$ cat src/rtl/sc_pointtype_seq_pkg.sv
// Shared encodings for the point-type register sequencer: FSM states,
// shift-select codes and rotate direction.
package sc_pointtype_seq_pkg;

  typedef enum logic [2:0] {
    IDLE  = 3'd0,
    CLEAR = 3'd1,
    LOAD0 = 3'd2,
    RUN   = 3'd3,
    SHIFT = 3'd4,
    LOAD1 = 3'd5,
    TRANS = 3'd6,
    PAUSE = 3'd7
  } state_t;

  localparam logic [1:0] SHIFT_NONE  = 2'b00;
  localparam logic [1:0] SHIFT_LEFT  = 2'b01;
  localparam logic [1:0] SHIFT_RIGHT = 2'b10;

  localparam logic LEFT  = 1'b0;
  localparam logic RIGHT = 1'b1;

  function automatic logic [1:0] shiftCode(input logic dir);
    return (dir == RIGHT) ? SHIFT_RIGHT : SHIFT_LEFT;
  endfunction

endpackage

$ cat src/rtl/sc_pointtype_prescaler.sv
// Free-running divider producing a one-cycle shift tick every TICK_PERIOD
// enabled cycles; holds its count while disabled.
module sc_pointtype_prescaler #(
  parameter int TICK_PERIOD = 25000000,
  parameter int TICK_WIDTH  = 25
) (
  input  logic SC_RegPOINTTYPE_CLOCK_50,
  input  logic SC_RegPOINTTYPE_RESET_InHigh,
  input  logic enable,
  input  logic restart,
  output logic tick
);

  localparam logic [TICK_WIDTH-1:0] LAST = TICK_WIDTH'(TICK_PERIOD - 1);

  logic [TICK_WIDTH-1:0] count;

  assign tick = enable && (count == LAST);

  always_ff @(posedge SC_RegPOINTTYPE_CLOCK_50 or posedge SC_RegPOINTTYPE_RESET_InHigh) begin
    if (SC_RegPOINTTYPE_RESET_InHigh) count <= '0;
    else if (restart)                 count <= '0;
    else if (enable)                  count <= tick ? '0 : count + 1'b1;
  end

endmodule

$ cat src/rtl/sc_pointtype_sequencer.sv
// Control FSM for the point-type register: clear, load0, periodic rotate,
// level-advance load1 and transition patterns. Define SC_POINTTYPE_SEQ_PAUSE_EN for pause.
module sc_pointtype_sequencer
  import sc_pointtype_seq_pkg::*;
#(
  parameter int DATAWIDTH        = 8,
  parameter int TICK_PERIOD      = 25000000,
  parameter int TICK_WIDTH       = 25,
  parameter int SHIFTS_PER_LEVEL = 8,
  parameter int LEVEL_WIDTH      = 3,
  parameter logic [DATAWIDTH-1:0] TRANS_PATTERN = 8'b10000001
) (
  input  logic                   SC_RegPOINTTYPE_CLOCK_50,
  input  logic                   SC_RegPOINTTYPE_RESET_InHigh,
  input  logic                   start_InLow,
  input  logic                   stop_InLow,
  input  logic                   left_InLow,
  input  logic                   right_InLow,
  input  logic                   levelup_InLow,
  input  logic                   pause_InLow,
  output logic                   clear_OutLow,
  output logic                   load0_OutLow,
  output logic                   load1_OutLow,
  output logic [1:0]             shiftselection_Out,
  output logic                   transition_Out,
  output logic [DATAWIDTH-1:0]   transitionDATA_OutBUS,
  output logic [LEVEL_WIDTH-1:0] level_OutBUS,
  busy_Out
);

  localparam int SCW = $clog2(SHIFTS_PER_LEVEL + 1);
  localparam logic [SCW-1:0] SHIFT_LAST = SCW'(SHIFTS_PER_LEVEL - 1);

  state_t                 state, nextState;
  logic                   dir, nextDir;
  logic [LEVEL_WIDTH-1:0] level, nextLevel;
  logic [SCW-1:0]         shiftCnt, nextShiftCnt;
  logic                   tick, stopReq, pauseEdge, prescEnable, prescRestart;
  logic [2*DATAWIDTH-1:0] patPair;
  logic [DATAWIDTH-1:0]   transPat;

`ifdef SC_POINTTYPE_SEQ_PAUSE_EN
  logic pausePrev;
  always_ff @(posedge SC_RegPOINTTYPE_CLOCK_50 or posedge SC_RegPOINTTYPE_RESET_InHigh) begin
    if (SC_RegPOINTTYPE_RESET_InHigh) pausePrev <= 1'b1;
    else                              pausePrev <= pause_InLow;
  end
  assign pauseEdge = pausePrev && !pause_InLow;
`else
  logic unusedPause;
  assign unusedPause = pause_InLow;
  assign pauseEdge   = 1'b0;
`endif

  assign stopReq      = (state != IDLE) && !stop_InLow;
  // Freeze the count on the pause edge so a paused run resumes mid-period.
  assign prescEnable  = (state == RUN) && !pauseEdge;
  assign prescRestart = stopReq || (state inside {IDLE, CLEAR, TRANS});

  sc_pointtype_prescaler #(
    .TICK_PERIOD (TICK_PERIOD),
    .TICK_WIDTH  (TICK_WIDTH)
  ) uPrescaler (
    .SC_RegPOINTTYPE_CLOCK_50     (SC_RegPOINTTYPE_CLOCK_50),
    .SC_RegPOINTTYPE_RESET_InHigh (SC_RegPOINTTYPE_RESET_InHigh),
    .enable                       (prescEnable),
    .restart                      (prescRestart),
    .tick                         (tick)
  );

  always_comb begin
    nextState    = state;
    nextDir      = dir;
    nextLevel    = level;
    nextShiftCnt = shiftCnt;
    if (state != IDLE) begin
      if (!left_InLow && right_InLow)      nextDir = LEFT;
      else if (left_InLow && !right_InLow) nextDir = RIGHT;
    end
    if (stopReq) begin
      nextState    = IDLE;
      nextShiftCnt = '0;
    end else begin
      case (state)
        IDLE:  if (!start_InLow) nextState = CLEAR;
        CLEAR: begin
          nextState    = LOAD0;
          nextLevel    = '0;
          nextShiftCnt = '0;
          nextDir      = LEFT;
        end
        LOAD0: nextState = RUN;
        RUN: begin
          // levelup wins over a coincident tick; that tick is dropped.
          if (!levelup_InLow) nextState = TRANS;
          else if (pauseEdge) nextState = PAUSE;
          else if (tick)      nextState = SHIFT;
        end
        SHIFT: begin
          if (shiftCnt == SHIFT_LAST) begin
            nextShiftCnt = '0;
            nextState    = LOAD1;
          end else begin
            nextShiftCnt = shiftCnt + 1'b1;
            nextState    = RUN;
          end
        end
        LOAD1: begin
          nextLevel = level + 1'b1;
          nextState = RUN;
        end
        TRANS: nextState = RUN;
`ifdef SC_POINTTYPE_SEQ_PAUSE_EN
        PAUSE: if (pauseEdge) nextState = RUN;
`endif
        default: nextState = IDLE;
      endcase
    end
  end

  // Upper half of the doubled pattern shifted left is the rotate-left result.
  assign patPair  = {TRANS_PATTERN, TRANS_PATTERN} << (int'(nextLevel) % DATAWIDTH);
  assign transPat = patPair[2*DATAWIDTH-1 -: DATAWIDTH];

  always_ff @(posedge SC_RegPOINTTYPE_CLOCK_50 or posedge SC_RegPOINTTYPE_RESET_InHigh) begin
    if (SC_RegPOINTTYPE_RESET_InHigh) begin
      state                 <= IDLE;
      dir                   <= LEFT;
      level                 <= '0;
      shiftCnt              <= '0;
      clear_OutLow          <= 1'b1;
      load0_OutLow          <= 1'b1;
      load1_OutLow          <= 1'b1;
      shiftselection_Out    <= SHIFT_NONE;
      transition_Out        <= 1'b0;
      transitionDATA_OutBUS <= '0;
      busy_Out              <= 1'b0;
    end else begin
      state                 <= nextState;
      dir                   <= nextDir;
      level                 <= nextLevel;
      shiftCnt              <= nextShiftCnt;
      clear_OutLow          <= (nextState != CLEAR);
      load0_OutLow          <= (nextState != LOAD0);
      load1_OutLow          <= (nextState != LOAD1);
      shiftselection_Out    <= (nextState == SHIFT) ? shiftCode(nextDir) : SHIFT_NONE;
      transition_Out        <= (nextState == TRANS);
      transitionDATA_OutBUS <= (nextState == TRANS) ? transPat : '0;
      busy_Out              <= (nextState != IDLE);
    end
  end

  assign level_OutBUS = level;

endmodule

$ cat config.mk
export PLATFORM = ihp-sg13g2
export DESIGN_NAME = sc_pointtype_sequencer
export DESIGN_NICKNAME = d
export VERILOG_FILES = /design/src/rtl/sc_pointtype_seq_pkg.sv /design/src/rtl/sc_pointtype_prescaler.sv /design/src/rtl/sc_pointtype_sequencer.sv
export SDC_FILE = /design/constraint.sdc
export NUM_CORES = 1
export LEC_CHECK = 0
export ABC_AREA = 1
export BUFFER_PORTS_ARGS = -buffer_cell sg13g2_buf_2
export CAP_MARGIN = 20
export CORE_UTILIZATION = 58
export CTS_CLUSTER_DIAMETER = 30
export DETAILED_ROUTE_END_ITERATION = 8
export HOLD_SLACK_MARGIN = 0.06
export PLACE_DENSITY = 0.83
export SYNTH_ARGS = -nofsm -noshare
export SYNTH_HDL_FRONTEND = slang
export SYNTH_SLANG_ARGS = --single-unit
$ cat constraint.sdc
create_clock -name SC_RegPOINTTYPE_CLOCK_50 -period 1.5 [get_ports SC_RegPOINTTYPE_CLOCK_50]
set_clock_uncertainty 0.05 [all_clocks]
set_input_delay 0.225 -clock SC_RegPOINTTYPE_CLOCK_50 [delete_from_list [all_inputs] [get_ports SC_RegPOINTTYPE_CLOCK_50]]
set_output_delay 0.225 -clock SC_RegPOINTTYPE_CLOCK_50 [all_outputs]
set_load 0.005 [all_outputs]
$ cat ihp-sg13g2_excerpts/config.mk
# Some lines of ihp-sg13g2/config.mk
# A value set with ?= is a default, which the design's own settings replace.
export DONT_USE_CELLS += \
sg13g2_lgcp_1 \
sg13g2_sighold \
sg13g2_slgcp_1 \
sg13g2_dfrbp_2
export CORE_MARGIN ?= 17.5
export PLACE_DENSITY ?= 0.65
export MIN_ROUTING_LAYER    ?= Metal2
export MAX_ROUTING_LAYER    ?= Metal5
$ cat ihp-sg13g2_excerpts/tech.lef
# Some lines of ihp-sg13g2/lef/sg13g2_tech.lef
LAYER Metal1
  TYPE ROUTING ;
  DIRECTION HORIZONTAL ;
  PITCH 0.42 ;
  WIDTH 0.16 ;
END Metal1
LAYER Metal2
  TYPE ROUTING ;
  DIRECTION VERTICAL ;
  PITCH 0.48 ;
  WIDTH 0.20 ;
END Metal2
LAYER Metal3
  TYPE ROUTING ;
  DIRECTION HORIZONTAL ;
  PITCH 0.42 ;
  WIDTH 0.20 ;
END Metal3
LAYER Metal4
  TYPE ROUTING ;
  DIRECTION VERTICAL ;
  PITCH 0.48 ;
  WIDTH 0.20 ;
END Metal4
LAYER Metal5
  TYPE ROUTING ;
  DIRECTION HORIZONTAL ;
  PITCH 0.42 ;
  WIDTH 0.20 ;
END Metal5
# Some lines of ihp-sg13g2/lef/sg13g2_stdcell.lef
SITE CoreSite
  CLASS CORE ;
  SIZE 0.48 BY 3.78 ;
END CoreSite
$ cat ihp-sg13g2_excerpts/setRC.tcl
# Some lines of ihp-sg13g2/setRC.tcl
# kohm/um and pF/um, for estimates until the routed wires are extracted.
set_layer_rc -layer Metal2 -resistance 2.53519E-03 -capacitance 1.69121E-04
set_layer_rc -layer Metal3 -resistance 1.54329E-03 -capacitance 1.82832E-04
set_layer_rc -layer Metal4 -resistance 6.31424E-04 -capacitance 1.66454E-04
set_layer_rc -layer Metal5 -resistance 6.84051E-04 -capacitance 8.57431E-05
set_wire_rc -signal -resistance 2.07259E-03 -capacitance 1.73072E-04
set_wire_rc -clock -resistance 2.48603E-03 -capacitance 1.44812E-04
$ cat ihp-sg13g2_excerpts/cells.lib
/* Parts of the Liberty data used for synthesis and timing (excerpt, values as in the source).
   Cells: for some kinds of gate, the type with the most instances after synthesis of run 1. Some
   cells of the worst setup path after synthesis of run 1 are included. Some of that path's arcs
   have their delay table, with only the index points near the path's slews and loads. Of an arc's
   conditions, only those that set its delay on the path are kept. The other tables are samples, cut
   to their first index points. Other cells, attributes and tables are omitted. */
/* ihp-sg13g2/lib/sg13g2_stdcell_typ_1p20V_25C.lib */
library (sg13g2_stdcell_typ_1p20V_25C) {
  delay_model : table_lookup;
  capacitive_load_unit (1,pf);
  leakage_power_unit : "1pW";
  time_unit : "1ns";
  voltage_unit : "1V";
  nom_temperature : 25;
  nom_voltage : 1.2;
  operating_conditions (sg13g2_stdcell_typ_1p20V_25C) {
    process : 1;
    temperature : 25;
    voltage : 1.2;
  }
  power_lut_template (POWER_7x7ds1) {
    variable_1 : input_transition_time;
    variable_2 : total_output_net_capacitance;
  }
  lu_table_template (TIMING_DELAY_7x7ds1) {
    variable_1 : input_net_transition;
    variable_2 : total_output_net_capacitance;
  }
  power_lut_template (passive_POWER_7x1ds1) {
    variable_1 : input_transition_time;
  }
  cell (sg13g2_a21oi_1) {
    area : 9.072;
    cell_leakage_power : 114.477;
    pin (Y) {
      direction : "output";
      function : "!((A1*A2)+B1)";
    }
    pin (A1) {
      direction : "input";
      capacitance : 0.00301392;
    }
    pin (A2) {
      direction : "input";
      capacitance : 0.00304949;
    }
    pin (B1) {
      direction : "input";
      capacitance : 0.00287829;
    }
  }
  cell (sg13g2_dfrbpq_1) {
    area : 48.9888;
    cell_leakage_power : 510.516;
    pin (Q) {
      direction : "output";
      function : "IQ";
      timing () {
        related_pin : "CLK";
        timing_sense : non_unate;
        timing_type : rising_edge;
        cell_rise (TIMING_DELAY_7x7ds1) {
          index_1 ("0.0186, 0.0966");
          index_2 ("0.001, 0.0234");
          values ( \
            "0.156312, 0.221556", \
            "0.193883, 0.259702" \
          );
        }
      }
    }
    pin (CLK) {
      direction : "input";
      capacitance : 0.00276968;
      internal_power () {
        rise_power (passive_POWER_7x1ds1) {
          index_1 ("0.0186, 0.0966");
          values ( \
            "0.0110468, 0.0106605" \
          );
        }
      }
    }
    pin (D) {
      direction : "input";
      capacitance : 0.00141962;
    }
    pin (RESET_B) {
      direction : "input";
      capacitance : 0.00508666;
    }
    ff (IQ,IQN) {
      clear : "RESET_B'";
      clocked_on : "CLK";
      next_state : "D";
    }
  }
  cell (sg13g2_inv_1) {
    area : 5.4432;
    cell_leakage_power : 63.0032;
    pin (Y) {
      direction : "output";
      function : "!(A)";
    }
    pin (A) {
      direction : "input";
      capacitance : 0.00286745;
    }
  }
  cell (sg13g2_nand2_1) {
    area : 7.2576;
    cell_leakage_power : 81.2456;
    pin (Y) {
      direction : "output";
      function : "!(A*B)";
    }
    pin (A) {
      direction : "input";
      capacitance : 0.00288593;
    }
    pin (B) {
      direction : "input";
      capacitance : 0.00297812;
    }
  }
  cell (sg13g2_nand2_2) {
    area : 10.8864;
    pin (Y) {
      direction : "output";
      function : "!(A*B)";
      timing () {
        related_pin : "A";
        timing_sense : negative_unate;
        timing_type : combinational;
        cell_rise (TIMING_DELAY_7x7ds1) {
          index_1 ("0.0186, 0.0966");
          index_2 ("0.001, 0.0468");
          values ( \
            "0.0204448, 0.0866931", \
            "0.0389719, 0.129352" \
          );
        }
      }
    }
    pin (A) {
      direction : "input";
      capacitance : 0.00559162;
    }
    pin (B) {
      direction : "input";
      capacitance : 0.00571313;
    }
  }
  cell (sg13g2_nor2_1) {
    area : 7.2576;
    cell_leakage_power : 82.9235;
    pin (Y) {
      direction : "output";
      function : "!(A+B)";
      internal_power () {
        related_pin : "B";
        rise_power (POWER_7x7ds1) {
          index_1 ("0.0186, 0.0966, 0.174");
          index_2 ("0.001, 0.0234");
          values ( \
            "0.00214703, 0.00254861", \
            "0.00206685, 0.00230515", \
            "0.00221496, 0.00228389" \
          );
        }
      }
    }
    pin (A) {
      direction : "input";
      capacitance : 0.00304068;
    }
    pin (B) {
      direction : "input";
      capacitance : 0.00291906;
    }
  }
  cell (sg13g2_nor2_2) {
    area : 10.8864;
    pin (Y) {
      direction : "output";
      function : "!(A+B)";
      timing () {
        related_pin : "A";
        timing_sense : negative_unate;
        timing_type : combinational;
        cell_rise (TIMING_DELAY_7x7ds1) {
          index_1 ("0.0186, 0.0966, 0.174");
          index_2 ("0.001, 0.0234");
          values ( \
            "0.0393946, 0.106203", \
            "0.0627281, 0.136898", \
            "0.0745904, 0.16073" \
          );
        }
      }
    }
    pin (A) {
      direction : "input";
      capacitance : 0.00580332;
    }
    pin (B) {
      direction : "input";
      capacitance : 0.00560432;
    }
  }
  cell (sg13g2_o21ai_1) {
    area : 9.072;
    pin (Y) {
      direction : "output";
      function : "!((A1+A2)*B1)";
      timing () {
        related_pin : "B1";
        timing_sense : negative_unate;
        timing_type : combinational;
        when : "(!A1 * A2)";
        cell_rise (TIMING_DELAY_7x7ds1) {
          index_1 ("0.0186, 0.0966");
          index_2 ("0.001, 0.0234, 0.039");
          values ( \
            "0.0262113, 0.103863, 0.156151", \
            "0.049992, 0.147256, 0.200681" \
          );
        }
      }
    }
    pin (A1) {
      direction : "input";
      capacitance : 0.00337155;
    }
    pin (A2) {
      direction : "input";
      capacitance : 0.0033406;
    }
    pin (B1) {
      direction : "input";
      capacitance : 0.00320963;
    }
  }
}
# Yosys cells after proc, flatten, opt, wreduce, memory -nomap -nowiden
# Cells that the tools add are included.
[classes]
n_addsub = 3
mul = 0
div = 0
n_lt_le_gt_ge = 0
eq_ne = 13
shift = 1
n_mux = 22
bitwise_logic = 0
n_reduce_logical = 15
[ops]
columns = ["op", "n"]
rows = [
  ["25-bit two-way mux", 3],
  ["25-bit by 1-bit adder with 25-bit output (second input constant)", 1],
  ["25-bit == test (second input constant)", 1],
  ["3-bit two-way mux", 6],
  ["16-bit by 3-bit << shifter with 16-bit output (first input constant)", 1],
  ["3-bit == test (second input constant)", 5],
  ["3-bit one-hot mux with 5 select lines", 1],
  ["3-bit nonzero test", 4],
  ["4-bit two-way mux", 2],
  ["8-bit two-way mux", 1],
  ["4-bit one-hot mux with 2 select lines", 1],
  ["3-bit by 2-bit == test with 1-bit output (second input constant)", 2],
  ["3-bit one-hot mux with 2 select lines", 1],
  ["1-bit two-way mux", 5],
  ["4-bit by 1-bit adder with 4-bit output (second input constant)", 1],
  ["4-bit by 3-bit == test with 1-bit output (second input constant)", 1],
  ["1-bit logical AND", 4],
  ["2-bit two-way mux", 2],
  ["3-bit by 1-bit adder with 3-bit output (second input constant)", 1],
  ["3-bit by 1-bit == test with 1-bit output (second input constant)", 1],
  ["1-bit zero test", 3],
  ["3-bit zero test", 1],
  ["3-bit by 1-bit != test with 1-bit output (second input constant)", 1],
  ["3-bit by 2-bit != test with 1-bit output (second input constant)", 1],
  ["other kinds (4)", 4],
]
[word_totals]
register_bits = 51
latchBits = 0
ram_bits = 0
romBits = 0
in_bits = 8
n_memories = 0

# Longest topological paths before layout
# Gate-level depths: netlist of run 1.
[depth]
depth_word = 9
mapped_depth = 16

# By module
# A second synthesis of run 1 with hierarchy kept.
[hier_totals]
cells_unflattened = 296
area_unflattened_um2 = 4535.9
[by_module_without_submodules]
columns = ["module", "instances", "cells_each", "area_per_inst_um2", "seq_area_each_um2"]
rows = [
  ["sc_pointtype_prescaler", 1, 162, 2371.3, 1224.7],
  ["sc_pointtype_sequencer", 1, 134, 2164.6, 1273.7],
]

# Worst setup path before layout of run 1
# No wires, ideal clock.
[synth_path]
path_kind = "reg-to-reg"
from = "register state[1]"
to = "register transitionDATA_OutBUS[3]"
setup_time_ns = 0.121
arrival_ns = 1.249
required_ns = 1.329
path_slack_ns = 0.081
stages_incl_launch_ff = 13
path_buffers = 0
period_less_slack_ns = 1.419
cell_sequence = "dfrbpq_1 -> nand2_2 -> nor2_2 -> nand2_2 -> nor2_2 -> nand2_2 -> nand2_2 -> nand2_1 -> o21ai_1 -> nand4_1 -> nor3_1 -> nor2_1 -> nor2b_1"
[synth_via]
elab_chain_cells = 8
word_cells_on_any_way = 21
cone_classes = "eq/ne: 7; shift: 1; mux: 8; reduce/logical: 5"
[synth_lines]
columns = ["element", "line_no", "rtl"]
rows = [
  ["start, declared", "sc_pointtype_sequencer.sv:34", "state_t state, nextState;"],
  ["start signal, assigned", "sc_pointtype_sequencer.sv:139", "state <= nextState;"],
  ["3-bit by 2-bit == test with 1-bit output", "sc_pointtype_sequencer.sv:57, sc_pointtype_sequencer.sv:84", ""],
  ["1-bit logical AND", "sc_pointtype_prescaler.sv:18", "assign tick = enable && (count == LAST);"],
  ["3-bit two-way mux", "sc_pointtype_sequencer.sv:97", "else if (tick) nextState = SHIFT;"],
  ["3-bit two-way mux", "sc_pointtype_sequencer.sv:95", "if (!levelup_InLow) nextState = TRANS;"],
  ["3-bit one-hot mux with 5 select lines", "sc_pointtype_sequencer.sv:84", "case (state)"],
  ["3-bit two-way mux", "sc_pointtype_sequencer.sv:80", "if (stopReq) begin"],
  ["3-bit == test", "sc_pointtype_sequencer.sv:148", "transitionDATA_OutBUS <= (nextState == TRANS) ? transPat : '0;"],
  ["8-bit two-way mux (*)", "sc_pointtype_sequencer.sv:148", ""],
  ["end signal, assigned", "sc_pointtype_sequencer.sv:148", ""],
  ["end, declared", "sc_pointtype_sequencer.sv:26", "output logic [DATAWIDTH-1:0] transitionDATA_OutBUS,"],
]
# Every way passes the cells marked *; elsewhere a longest branch is shown, timed or not.
# A chain may end at the register's enable or synchronous reset.

# Final worst setup path of run 1
[layout_path]
from = "register uPrescaler.count[0]"
to = "register transitionDATA_OutBUS[1]"
[layout_via]
elab_chain_cells = 8
[layout_lines]
columns = ["element", "line_no", "rtl"]
rows = [
  ["start, declared", "sc_pointtype_prescaler.sv:16", "logic [TICK_WIDTH-1:0] count;"],
  ["start signal, assigned", "sc_pointtype_prescaler.sv:23", "else if (enable) count <= tick ? '0 : count + 1'b1;"],
  ["25-bit == test", "sc_pointtype_prescaler.sv:18", ""],
  ["1-bit logical AND", "sc_pointtype_prescaler.sv:18", ""],
  ["3-bit two-way mux", "sc_pointtype_sequencer.sv:97", ""],
  ["3-bit two-way mux", "sc_pointtype_sequencer.sv:95", ""],
  ["3-bit one-hot mux with 5 select lines", "sc_pointtype_sequencer.sv:84", ""],
  ["3-bit two-way mux", "sc_pointtype_sequencer.sv:80", ""],
  ["3-bit == test", "sc_pointtype_sequencer.sv:148", ""],
  ["8-bit two-way mux", "sc_pointtype_sequencer.sv:148", ""],
]
# Every way passes these cells.

# Cells and area after synthesis of run 1, for the excerpt's cell types
[synth_cell_usage]
columns = ["lib_cell", "n", "total_area_um2"]
rows = [
  ["dfrbpq_1", 51, 2498.4],
  ["nor2_1", 51, 370.1],
  ["inv_1", 47, 255.8],
  ["nand2_1", 45, 326.6],
  ["a21oi_1", 14, 127.0],
  ["o21ai_1", 12, 108.9],
  ["nand2_2", 6, 65.3],
  ["nor2_2", 6, 65.3],
  ["types not in the excerpt (16)", 69, 658.6],
  ["all cells", 301, 4476.0],
]

# Worst setup path after synthesis of run 1, arc by arc
# No wires, ideal clock.
[synth_launch]
path_kind = "reg-to-reg"
launch_clock_arrival_ns = 0.0000
[synth_arcs]
columns = ["lib_cell", "arc", "edges", "input_transition_ns", "output_load_pF", "cell_delay_ns", "out_arrival_ns"]
rows = [
  ["dfrbpq_1", "CLK to Q", "rise to rise", 0.0000, 0.0210, 0.2055, 0.2055],
  ["nand2_2", "B to Y", "rise to fall", 0.0939, 0.0055, 0.0675, 0.2730],
  ["nor2_2", "B to Y", "fall to rise", 0.0367, 0.0237, 0.1080, 0.3809],
  ["nand2_2", "A to Y", "rise to fall", 0.1156, 0.0058, 0.0650, 0.4460],
  ["nor2_2", "A to Y", "fall to rise", 0.0470, 0.0057, 0.0624, 0.5084],
  ["nand2_2", "A to Y", "rise to fall", 0.0448, 0.0140, 0.0654, 0.5738],
  ["nand2_2", "A to Y", "fall to rise", 0.0574, 0.0059, 0.0381, 0.6118],
  ["nand2_1", "A to Y", "rise to fall", 0.0298, 0.0031, 0.0426, 0.6544],
  ["o21ai_1", "B1 to Y", "fall to rise", 0.0415, 0.0112, 0.0714, 0.7258],
  ["nand4_1", "B to Y", "rise to fall", 0.1480, 0.0197, 0.2700, 0.9958],
  ["nor3_1", "C to Y", "fall to rise", 0.2519, 0.0044, 0.1442, 1.1400],
  ["nor2_1", "A to Y", "rise to fall", 0.1289, 0.0028, 0.0644, 1.2044],
  ["nor2b_1", "A to Y", "fall to rise", 0.0406, 0.0014, 0.0443, 1.2487],
]
[synth_path_end]
arrival_ns = 1.2487
required_ns = 1.3293
path_slack_ns = 0.0806

==> flow_summary.yaml, run 1 <==
power:
  share_seq_of_total_power: 0.644
  p_sw_frac: 0.227
  power.net_switching_mw: 0.724
  pwr-share-clk: 0.164
  comb_power_share: 0.192
  power_density_nw_per_um2: 597
  vdd_drop_max_v: 0.00929
  p_total_mw: 3.19
  intPower_mw: 2.46
  power_leakage_nw: 149
setup_path:
  path_delay_family: "simple AND/OR/NAND/NOR gates"
  critPathMaxStageDelay_ns: 0.20
  crit_type: "reg2reg"
  critPathRequiredTime_ns: 1.55
  startpoint_type: "flop"
  r2r_cells: 14
  reg2reg_slack_ns: -0.03
  critical-path-slowest-cell: "dfrbpq_2"
  worstReg2RegEnd: "transitionDATA_OutBUS[1]$_DFF_PP0_"
  r2r-start: "uPrescaler.count[0]$_DFFE_PP0P_"
  critical_path_buf_inv_count: 4
  cp_max_fo: 6
  arrival_ns: 1.58
  endpoint_kind: "flop"
  cp_cell_sequence: "nand2_2 > buf_1 > nor2_1 > nand2b_1 > nor2_2 > nand2_2 > nand2_2 > nand2_1 > o21ai_1 > nand4_1 > buf_2 > buf_2 > buf_1 > nor3_1"
  path_common_cell: "nand2_2"
clocking:
  cts-buffers-inserted: 9
  ctsRootBufferMaster: "buf_4"
  numClockSinks: 51
  cts_max_level: 3
  clk_pin_slew_ns: 0.05
  cts_tree: "done"
  clkLatencyLatePin_ns: 0.23
  clk_path_buf_depth: 2
global_routing:
  grt_max_degree: 9
  antenna_found_initial: 0
  track_usage: 0.0696
  grt_first_pass_wirelength_um: 12100
  overflow: 0
  grt_pass1_vias: 2069
worst_hold_path:
  min_to: "shiftCnt[3]$_DFFE_PP0P_"
  min_path_cells: 1
  hold_path_class: "reg2reg"
  min_from: "shiftCnt[3]$_DFFE_PP0P_"
synthesis:
  synth_area_sq_um: 4480
  post-synth-top-area-fraction: 0.558
  synth_seq_area_share: 0.558
  synth_top_cell_by_area: "dfrbpq_1"
  synthTopCellsByArea: "dfrbpq_1 56%, nor2_1 8.3%, nand2_1 7.3%, inv_1 5.7%, nor3_1 5.5%"
  yosys_warnings: 1
  synth_cell_types: 24
  synthFlopType: "dfrbpq_1"
  synth_seq_cells: 51
  postSynthAreaPerCell_sq_um: 14.9
  synth_cells: 301
sta:
  maxSlewHeadroom: 0.914
  max_slew.worst_pin.slew_ns: 0.215
  min_period_ns: 1.53
  setup_viol: 3
  post-route-period-util: 1.02
  layout_setup_ws_ns: -0.0301
  maxSlewViolCount: 0
  drv_fanout: 0
  rsz0062_at_grt: "yes"
  max_freq_ghz: 0.654
  tns_ns: -0.0759
  finalHoldViolCount: 0
layout:
  fillers: 315
  drive_above_1_share: 0.214
  area_growth_pct: 19.2
  diodes: 0
  fin_cells: 384
  layout_commonest_cell: "inv_1"
  fin_nets: 389
  register_area_sq_um: 2510
  multi_input_area_sq_um: 1770
  layout_common_cells: "49 x inv_1, 47 x nor2_1, 47 x dfrbpq_1, 41 x nand2_1, 37 x buf_1"
placement:
  port_buffers: 24
  gp_congestion: 0.475
  place_inst: 355
  dp_hpwl_um: 5510
job:
  drv_cap: 0
route:
  drt_iter0_markers: 131
  dr.pass1.iters: 4
  ant_nets: 0
  routed_wl_um: 7600
  via_count: 2180
  routedWlPerCell_um: 19.8
  via_per_inst: 5.68
  drc_errors: 0
die:
  coreArea_sq_um: 7260
  dieWidth_um: 123
  die_y_um: 123
  die_area_sq_um: 15100
  nWellTaps: 0
  rows: 22
  num_io_pins: 28
  start_util: 0.616
status:
  violations: "setup timing"
  status: "complete, but fails checks"
-- sequential cells by signal (all words and copies together) (netlist names) --
signal,count
uPrescaler.count,25
transitionDATA_OutBUS,8
shiftCnt,4
level_OutBUS,3
state,3
shiftselection_Out,2
busy_Out,1
clear_OutLow,1
dir,1
load0_OutLow,1
load1_OutLow,1
transition_Out,1
-- Yosys cell counts, drive strengths merged, types with 2 or more instances --
master,number
nor2,57
dfrbpq,51
nand2,51
inv,50
nor3,27
a21oi,14
o21ai,12
nand3,10
nor2b,7
nand4,5
and2,3
nand2b,3
a22oi,2
buf,2
xnor2,2
-- power by group through the flow --
stage / clock (mW) / combinational, mW / sequential [mW]
after detailed placement: 0 / 0.537 / 2.07
final: 0.522 / 0.612 / 2.05
after CTS: 0.534 / 0.551 / 2.05
after floorplan: 0 / 0.343 / 2.06
after global routing: 0.581 / 0.691 / 2.06
after global placement: 0 / 0.519 / 2.07
-- how the worst max path moves through the flow --
stage	slack, ns	to	start	depth (start not counted)
detailed placement	-0.05	uPrescaler.count[24]$_DFFE_PP0P_	uPrescaler.count[1]$_DFFE_PP0P_	11
global route	-0.14	transitionDATA_OutBUS[1]$_DFF_PP0_	uPrescaler.count[0]$_DFFE_PP0P_	14
finish	-0.03	transitionDATA_OutBUS[1]$_DFF_PP0_	uPrescaler.count[0]$_DFFE_PP0P_	14
floorplan	0.08	transitionDATA_OutBUS[3]$_DFF_PP0_	state[1]$_DFF_PP0_	12
CTS	0.0005	transitionDATA_OutBUS[7]$_DFF_PP0_	uPrescaler.count[1]$_DFFE_PP0P_	14
global placement	0.03	uPrescaler.count[24]$_DFFE_PP0P_	uPrescaler.count[1]$_DFFE_PP0P_	11
-- area by class of cell --
| class | count | share of cell area |
|---|---|---|
| Clock buffer | 9 | 0.0245 |
| Timing Repair Buffer | 70 | 0.112 |
| Multi-Input combinational cell | 197 | 0.332 |
| Clock inverter | 5 | 0.00510 |
| Tie cell | 2 | 0.00272 |
| Inverter | 50 | 0.0544 |
| Sequential cell | 51 | 0.470 |
-- metal layers --
layer,GRT usage,vias to the layer above,share of wire,wire (um)
Metal3,0.0960,89,0.39,2930
Metal5,0,-,0.0013,10
Metal2,0.193,935,0.55,4190
Metal4,0.00215,2,0.062,471
Metal1,-,1154,-,-
-- timing repair --
item | 4_1_cts | 5_1_grt
hold endpoints to repair | 0 | 1
hold buffers | 0 | 1
gates resized for setup | 7 | 23
setup buffers | 5 | 9
endpoints found under the setup margin | 8 | 20
pin swaps | 6 | 11
-- per-stage QoR --
stage	cell area (sq um)	setup WS (ns)	utilization	hold WS, ns
after CTS	5160	0.000486	0.710	0.0626
after global placement	4930	0.0314	0.678	0.217
after floorplan	4480	0.0806	-	0.208
after detailed placement	4930	-0.0515	0.678	0.218
after global routing	5330	-0.142	0.734	0.232
final	5330	-0.0301	0.734	0.232
-- logic make-up (layout without fill, tap and decap cells) --
kind of cell	Yosys count	after routing	synth area share
compound gates	29	29	0.0608
simple gates	165	165	0.304
buf+inv	52	134	0.0661
other cells	1	2	0.00162
xor+xnor	3	3	0.00973
flops	51	51	0.558
Power figures use the tool's default switching activity.
==> run 2, diff against run 1 <==
Settings changed: ABC_AREA 1 to unset, CORE_UTILIZATION 58 to 59, CTS_CLUSTER_DIAMETER 30 to unset, PLACE_DENSITY 0.83 to 0.84.
==> run 2 against run 1 <==
The flow now finishes without violations. Synthesized cell count grew 7.3%. Count of clock-buffer cells in the layout stayed put. Largest cell class unchanged. Critical path depth is 9 lower. Sequential share of layout area down 2.8 points. First-iteration DRC count grew 15%. Largest power group unchanged. Core utilization down 5.5 points. Global-route usage rose by 0.68 points.
==> flow_summary.yaml, run 2 <==
clocking:
  numClockSinks: 51
  cts-buffers-inserted: 9
  clkLatencyLatePin_ns: 0.23
  clk_path_buf_depth: 2
  cts_max_level: 3
  clk_pin_slew_ns: 0.05
  cts_tree: "done"
  ctsRootBufferMaster: "buf_4"
synthesis:
  synth_seq_cells: 51
  yosys-top-cells-count: "51 x dfrbpq_1, 37 x nand2_1, 35 x o21ai_1, 29 x nor2_1, 22 x inv_1"
  synth_area_sq_um: 5030
  synth_top_cell_by_area: "dfrbpq_1"
  synth_cells: 323
  synth_most_common_cell: "dfrbpq_1"
  postSynthAreaPerCell_sq_um: 15.6
  post-synth-top-area-fraction: 0.497
  synth_cell_types: 32
  synthFlopType: "dfrbpq_1"
  synthTopCellsByArea: "dfrbpq_1 50%, o21ai_1 6.3%, nand2_1 5.3%, nor2_1 4.2%, a21oi_1 3.4%"
  synth_seq_area_share: 0.497
  yosys_warnings: 1
power:
  vdd_drop_max_v: 0.00412
  comb_power_share: 0.180
  p_total_mw: 3.10
  intPower_mw: 2.41
  power.net_switching_mw: 0.682
  share_seq_of_total_power: 0.650
  pwr-share-clk: 0.170
  p_sw_frac: 0.220
  power_leakage_nw: 192
  power_density_nw_per_um2: 548
sta:
  drv_fanout: 0
  rsz0062_at_grt: "yes"
  tns_ns: 0
  max_freq_ghz: 0.701
  min_period_ns: 1.43
  setup_viol: 0
  maxSlewHeadroom: 0.874
  finalHoldViolCount: 0
  post-route-period-util: 0.951
  max_slew.worst_pin.slew_ns: 0.316
  maxSlewViolCount: 0
layout:
  fillers: 416
  fin_cells: 395
  diodes: 0
  area_growth_pct: 12.4
  largest_reg_flops: 25
  register_area_sq_um: 2500
  multi_input_area_sq_um: 2290
  fin_nets: 400
  layout_commonest_cell: "dfrbpq_1"
  layout_common_cells: "51 x dfrbpq_1, 39 x buf_1, 37 x nand2_1, 35 x o21ai_1"
  top_register: "uPrescaler.count"
  drive_above_1_share: 0.111
  top_regs: "uPrescaler.count x25, transitionDATA_OutBUS x8, shiftCnt x4"
die:
  die_area_sq_um: 16200
  nWellTaps: 0
  start_util: 0.605
  num_io_pins: 28
  rows: 24
  die_y_um: 127
  coreArea_sq_um: 8320
  dieWidth_um: 127
route:
  routedWlPerCell_um: 21.5
  drt_iter0_markers: 150
  routed_wl_um: 8490
  via_per_inst: 6.35
  drc_errors: 0
  via_count: 2508
  dr.pass1.iters: 5
  ant_nets: 0
setup_path:
  arrival_ns: 1.48
  critPathRequiredTime_ns: 1.55
  endpoint_kind: "flop"
  cp_max_fo: 5
  crit_type: "reg2reg"
  startpoint_type: "flop"
global_routing:
  grt_pass1_vias: 2427
  grt_max_degree: 9
  grt_first_pass_wirelength_um: 14000
  track_usage: 0.0764
  overflow: 0
  antenna_found_initial: 0
worst_hold_path:
  hold_path_class: "in2reg"
placement:
  port_buffers: 24
  gp_congestion: 0.440
  dp_hpwl_um: 6320
  place_inst: 373
job:
  drv_cap: 0
status:
  status: "completed"
run 2: changes by cell type after synthesis, sizes merged, moves of 6 or more:
cell and change:
inv -28, o21ai +23, nand2 -13, nor2b +8
nor3 -10, or4 +8, nand4 +6, or3 +7
buf +11, nor2 -28, nand2b +6
run 2: cell type report:
class | instances | share of cell area
Clock inverter | 5 | 0.00481
Inverter | 22 | 0.0212
Timing Repair Buffer | 70 | 0.102
Multi-Input combinational cell | 236 | 0.404
Sequential cell | 51 | 0.442
Clock buffer | 9 | 0.0231
Tie cell | 2 | 0.00257
run 2: what timing repair did:
item / CTS / global route
resized for setup: 0 / 1
endpoints found under the hold margin: 0 / 1
setup buffers: 0 / 7
setup endpoints to repair: 0 / 8
hold buffers: 0 / 1
run 2: cells by family (layout without fill, tap and decap cells):
| logic type | after synthesis | count (layout) | synth area share |
|---|---|---|---|
| XOR/XNOR | 7 | 7 | 0.0202 |
| AND/OR/NAND/NOR | 165 | 165 | 0.308 |
| buffers and inverters | 35 | 106 | 0.0473 |
| AO/OA/AOI/OAI | 61 | 61 | 0.115 |
| other | 1 | 2 | 0.00144 |
| flip-flops | 51 | 51 | 0.497 |
| multiplexers | 3 | 3 | 0.0108 |
run 2: final timing paths:
check,slack (ns),start,endpoint,cells past startpoint
max,0.07,uPrescaler.count[19]$_DFFE_PP0P_,shiftselection_Out[1]$_DFF_PP0_,5
min,0.17,levelup_InLow,state[0]$_DFF_PP0_,3
max reg2reg,0.07,uPrescaler.count[19]$_DFFE_PP0P_,shiftselection_Out[1]$_DFF_PP0_,5
min reg2reg,0.23,shiftCnt[3]$_DFFE_PP0P_,shiftCnt[3]$_DFFE_PP0P_,2
max in group asynchronous,0.77,SC_RegPOINTTYPE_RESET_InHigh,level_OutBUS[0]$_DFF_PP0_,4
min in group asynchronous,0.24,SC_RegPOINTTYPE_RESET_InHigh,load1_OutLow$_DFF_PP1_,2
run 2: layer usage:
metal,up-vias,global-route usage,wire length (um)
Metal1,1292,-,-
Metal2,1116,0.205,4490
Metal3,98,0.111,3610
Metal4,2,0.000887,368
Metal5,-,0,15
run 2: stage by stage:
stage / utilization / cell area [sq um] / worst slack, ns / hold slack [ns]
final: 0.680 / 5650 / 0.0731 / 0.172
after global routing: 0.680 / 5650 / -0.0201 / 0.145
after global placement: 0.652 / 5420 / 0.123 / 0.218
after CTS: 0.671 / 5580 / 0.0190 / 0.0721
after detailed placement: 0.652 / 5420 / 0.0593 / 0.220
after floorplan: - / 5040 / 0.125 / 0.204
run 2: power by group through the flow:
| stage | Clock (mW) | Sequential (mW) | Combinational (mW) |
|---|---|---|---|
| after CTS | 0.541 | 2.01 | 0.549 |
| after detailed placement | 0 | 2.04 | 0.545 |
| after global placement | 0 | 2.04 | 0.532 |
| final | 0.526 | 2.01 | 0.557 |
| after global routing | 0.599 | 2.02 | 0.635 |
| after floorplan | 0 | 2.02 | 0.405 |
run 2: worst max-delay path, stage by stage (launching register included):
cell and delay (ns):
dfrbpq_1 0.23, and3_1 0.17, nand4_1 0.18, or4_1 0.29, a221oi_1 0.21, nor2b_1 0.15
==> run 3, diff against run 2 <==
Settings changed: ABC_AREA set to 1, CORE_UTILIZATION 59 to 58, PLACE_DENSITY 0.84 to 0.83, SKIP_CTS_REPAIR_TIMING set to 1.
==> run 3 against run 2 <==
The run now ends with setup timing unresolved. Combinational power increased by 14%. Clock power decreased by 1%. Non-clock buffer count increased by 2. Sequential power increased by 2%. Critical endpoint is now transitionDATA_OutBUS[7]$_DFF_PP0_.
==> flow_summary.yaml, run 3 (synthesized netlist as in run 1, its figures left out) <==
setup_path:
  crit_type: "reg2reg"
  endpoint_kind: "flop"
  r2r-start: "uPrescaler.count[1]$_DFFE_PP0P_"
  cp_max_fo: 6
  startpoint_type: "flop"
  critPathRequiredTime_ns: 1.56
  critPathLaunch: "uPrescaler.count[1]$_DFFE_PP0P_"
  reg2reg_slack_ns: -0.007
  arrival_ns: 1.57
power:
  comb_power_share: 0.198
  power_density_nw_per_um2: 596
  pwr-share-clk: 0.162
  share_seq_of_total_power: 0.641
  p_sw_frac: 0.228
  power_leakage_nw: 147
  p_total_mw: 3.20
  intPower_mw: 2.47
  vdd_drop_max_v: 0.00650
  power.net_switching_mw: 0.731
placement:
  place_inst: 355
  port_buffers: 24
  dp_hpwl_um: 5510
  gp_congestion: 0.475
clocking:
  ctsRootBufferMaster: "buf_4"
  clk_pin_slew_ns: 0.05
  cts_max_level: 3
  clk_path_buf_depth: 2
  cts-buffers-inserted: 9
  cts_tree: "done"
  clkLatencyLatePin_ns: 0.23
  numClockSinks: 51
route:
  ant_nets: 0
  drc_errors: 0
  routed_wl_um: 7700
  dr.pass1.iters: 4
  routedWlPerCell_um: 20.0
  via_count: 2203
  drt_iter0_markers: 164
  via_per_inst: 5.71
worst_hold_path:
  hold_path_class: "reg2reg"
  min_from: "shiftCnt[3]$_DFFE_PP0P_"
die:
  die_area_sq_um: 15100
  nWellTaps: 0
  start_util: 0.616
  rows: 22
  die_y_um: 123
  dieWidth_um: 123
  coreArea_sq_um: 7260
  num_io_pins: 28
status:
  violations: "setup timing"
  status: "complete, but fails checks"
layout:
  fin_nets: 391
  fin_util: 0.740
  top_regs: "uPrescaler.count x25, transitionDATA_OutBUS x8, shiftCnt x4"
  drive_above_1_share: 0.251
  layout_commonest_cell: "inv_1"
  top_register: "uPrescaler.count"
  fin_cells: 386
  area_growth_pct: 20.0
  layout_common_cells: "48 x inv_1, 44 x nor2_1, 39 x nand2_1, 39 x dfrbpq_1, 39 x buf_1"
  diodes: 0
  largest_reg_flops: 25
  fillers: 315
global_routing:
  grt_first_pass_wirelength_um: 11900
  overflow: 0
  track_usage: 0.0685
  grt_max_degree: 9
  grt_pass1_vias: 2061
  antenna_found_initial: 0
sta:
  post-route-period-util: 1.00
  maxSlewViolCount: 0
  whs_ns: 0.229
  drv_fanout: 0
  setup_viol: 2
  layout_setup_ws_ns: -0.00743
  max_slew.worst_pin.slew_ns: 0.217
  maxSlewHeadroom: 0.914
  min_period_ns: 1.51
  tns_ns: -0.00896
  max_freq_ghz: 0.663
  finalHoldViolCount: 0
  rsz0062_at_grt: "yes"
job:
  drv_cap: 0
==> run 3: changes by cell type in the layout (fill, tap and decap cells not counted), moves of 7 or more <==
| cell | previous run | this run |
|---|---|---|
| or4_1 | 8 | 0 |
| or3_1 | 7 | 0 |
| dfrbpq_1 | 51 | 39 |
| dfrbpq_2 | 0 | 12 |
| nor2_1 | 29 | 44 |
| inv_1 | 27 | 48 |
| a21oi_1 | 19 | 11 |
| o21ai_1 | 35 | 12 |
| nor2_2 | 0 | 13 |
| nor2b_1 | 15 | 5 |
| nand2_2 | 1 | 12 |
==> run 3: path summary, 6_finish.rpt <==
path	end	cells past startpoint
max	transitionDATA_OutBUS[7]$_DFF_PP0_	15
max reg2reg	transitionDATA_OutBUS[7]$_DFF_PP0_	15
max in group asynchronous	uPrescaler.count[22]$_DFFE_PP0P_	4
min reg2reg	shiftCnt[3]$_DFFE_PP0P_	1
min in group asynchronous	state[1]$_DFF_PP0_	2
min	shiftCnt[3]$_DFFE_PP0P_	1
==> run 3: metrics by stage <==
stage	worst slack, ns	instance area, sq um
floorplan	0.0806	4480
global placement	0.0314	4930
detailed placement	-0.0515	4930
CTS	-0.0811	5080
global route	-0.165	5370
finish	-0.00743	5370
==> run 3: power groups by stage <==
stage / sequential, mW / combinational, mW / clock [mW]
6_report: 2.05 / 0.633 / 0.519
5_1_grt: 2.06 / 0.712 / 0.583
4_1_cts: 2.04 / 0.541 / 0.534
3_5_place_dp: 2.07 / 0.537 / 0
3_3_place_gp: 2.07 / 0.519 / 0
2_1_floorplan: 2.06 / 0.343 / 0
==> run 3: area by class of cell <==
type                       instances  area [sq um]  share of cell area
timing repair buffer              72           595               0.111
multi-input combinational        197          1800               0.334
clock buffer                       9           131              0.0243
sequential                        51          2520               0.469
clock inverter                     5          27.2             0.00507
tie                                2          14.5             0.00270
inverter                          50           288              0.0537
==> run 3: worst max-delay path: stages, from the launching register on <==
cell	delay [ns]
dfrbpq_2	0.20
nand2_2	0.05
buf_1	0.07
buf_2	0.08
nor2_2	0.05
nand2b_1	0.07
nor2_2	0.06
nand2_2	0.09
nand2_2	0.05
nand2_1	0.05
o21ai_1	0.06
nand4_1	0.12
buf_2	0.15
nor3_2	0.14
nor2_1	0.06
nor2b_1	0.05
==> run 3: metal layers <==
layer | wire (um) | share of wire | vias up | global-route usage
Metal5 | 2 | 0.00026 | - | 0
Metal4 | 481 | 0.062 | 2 | 0.00246
Metal3 | 2880 | 0.37 | 92 | 0.0953
Metal2 | 4340 | 0.56 | 952 | 0.189
Metal1 | - | - | 1157 | -
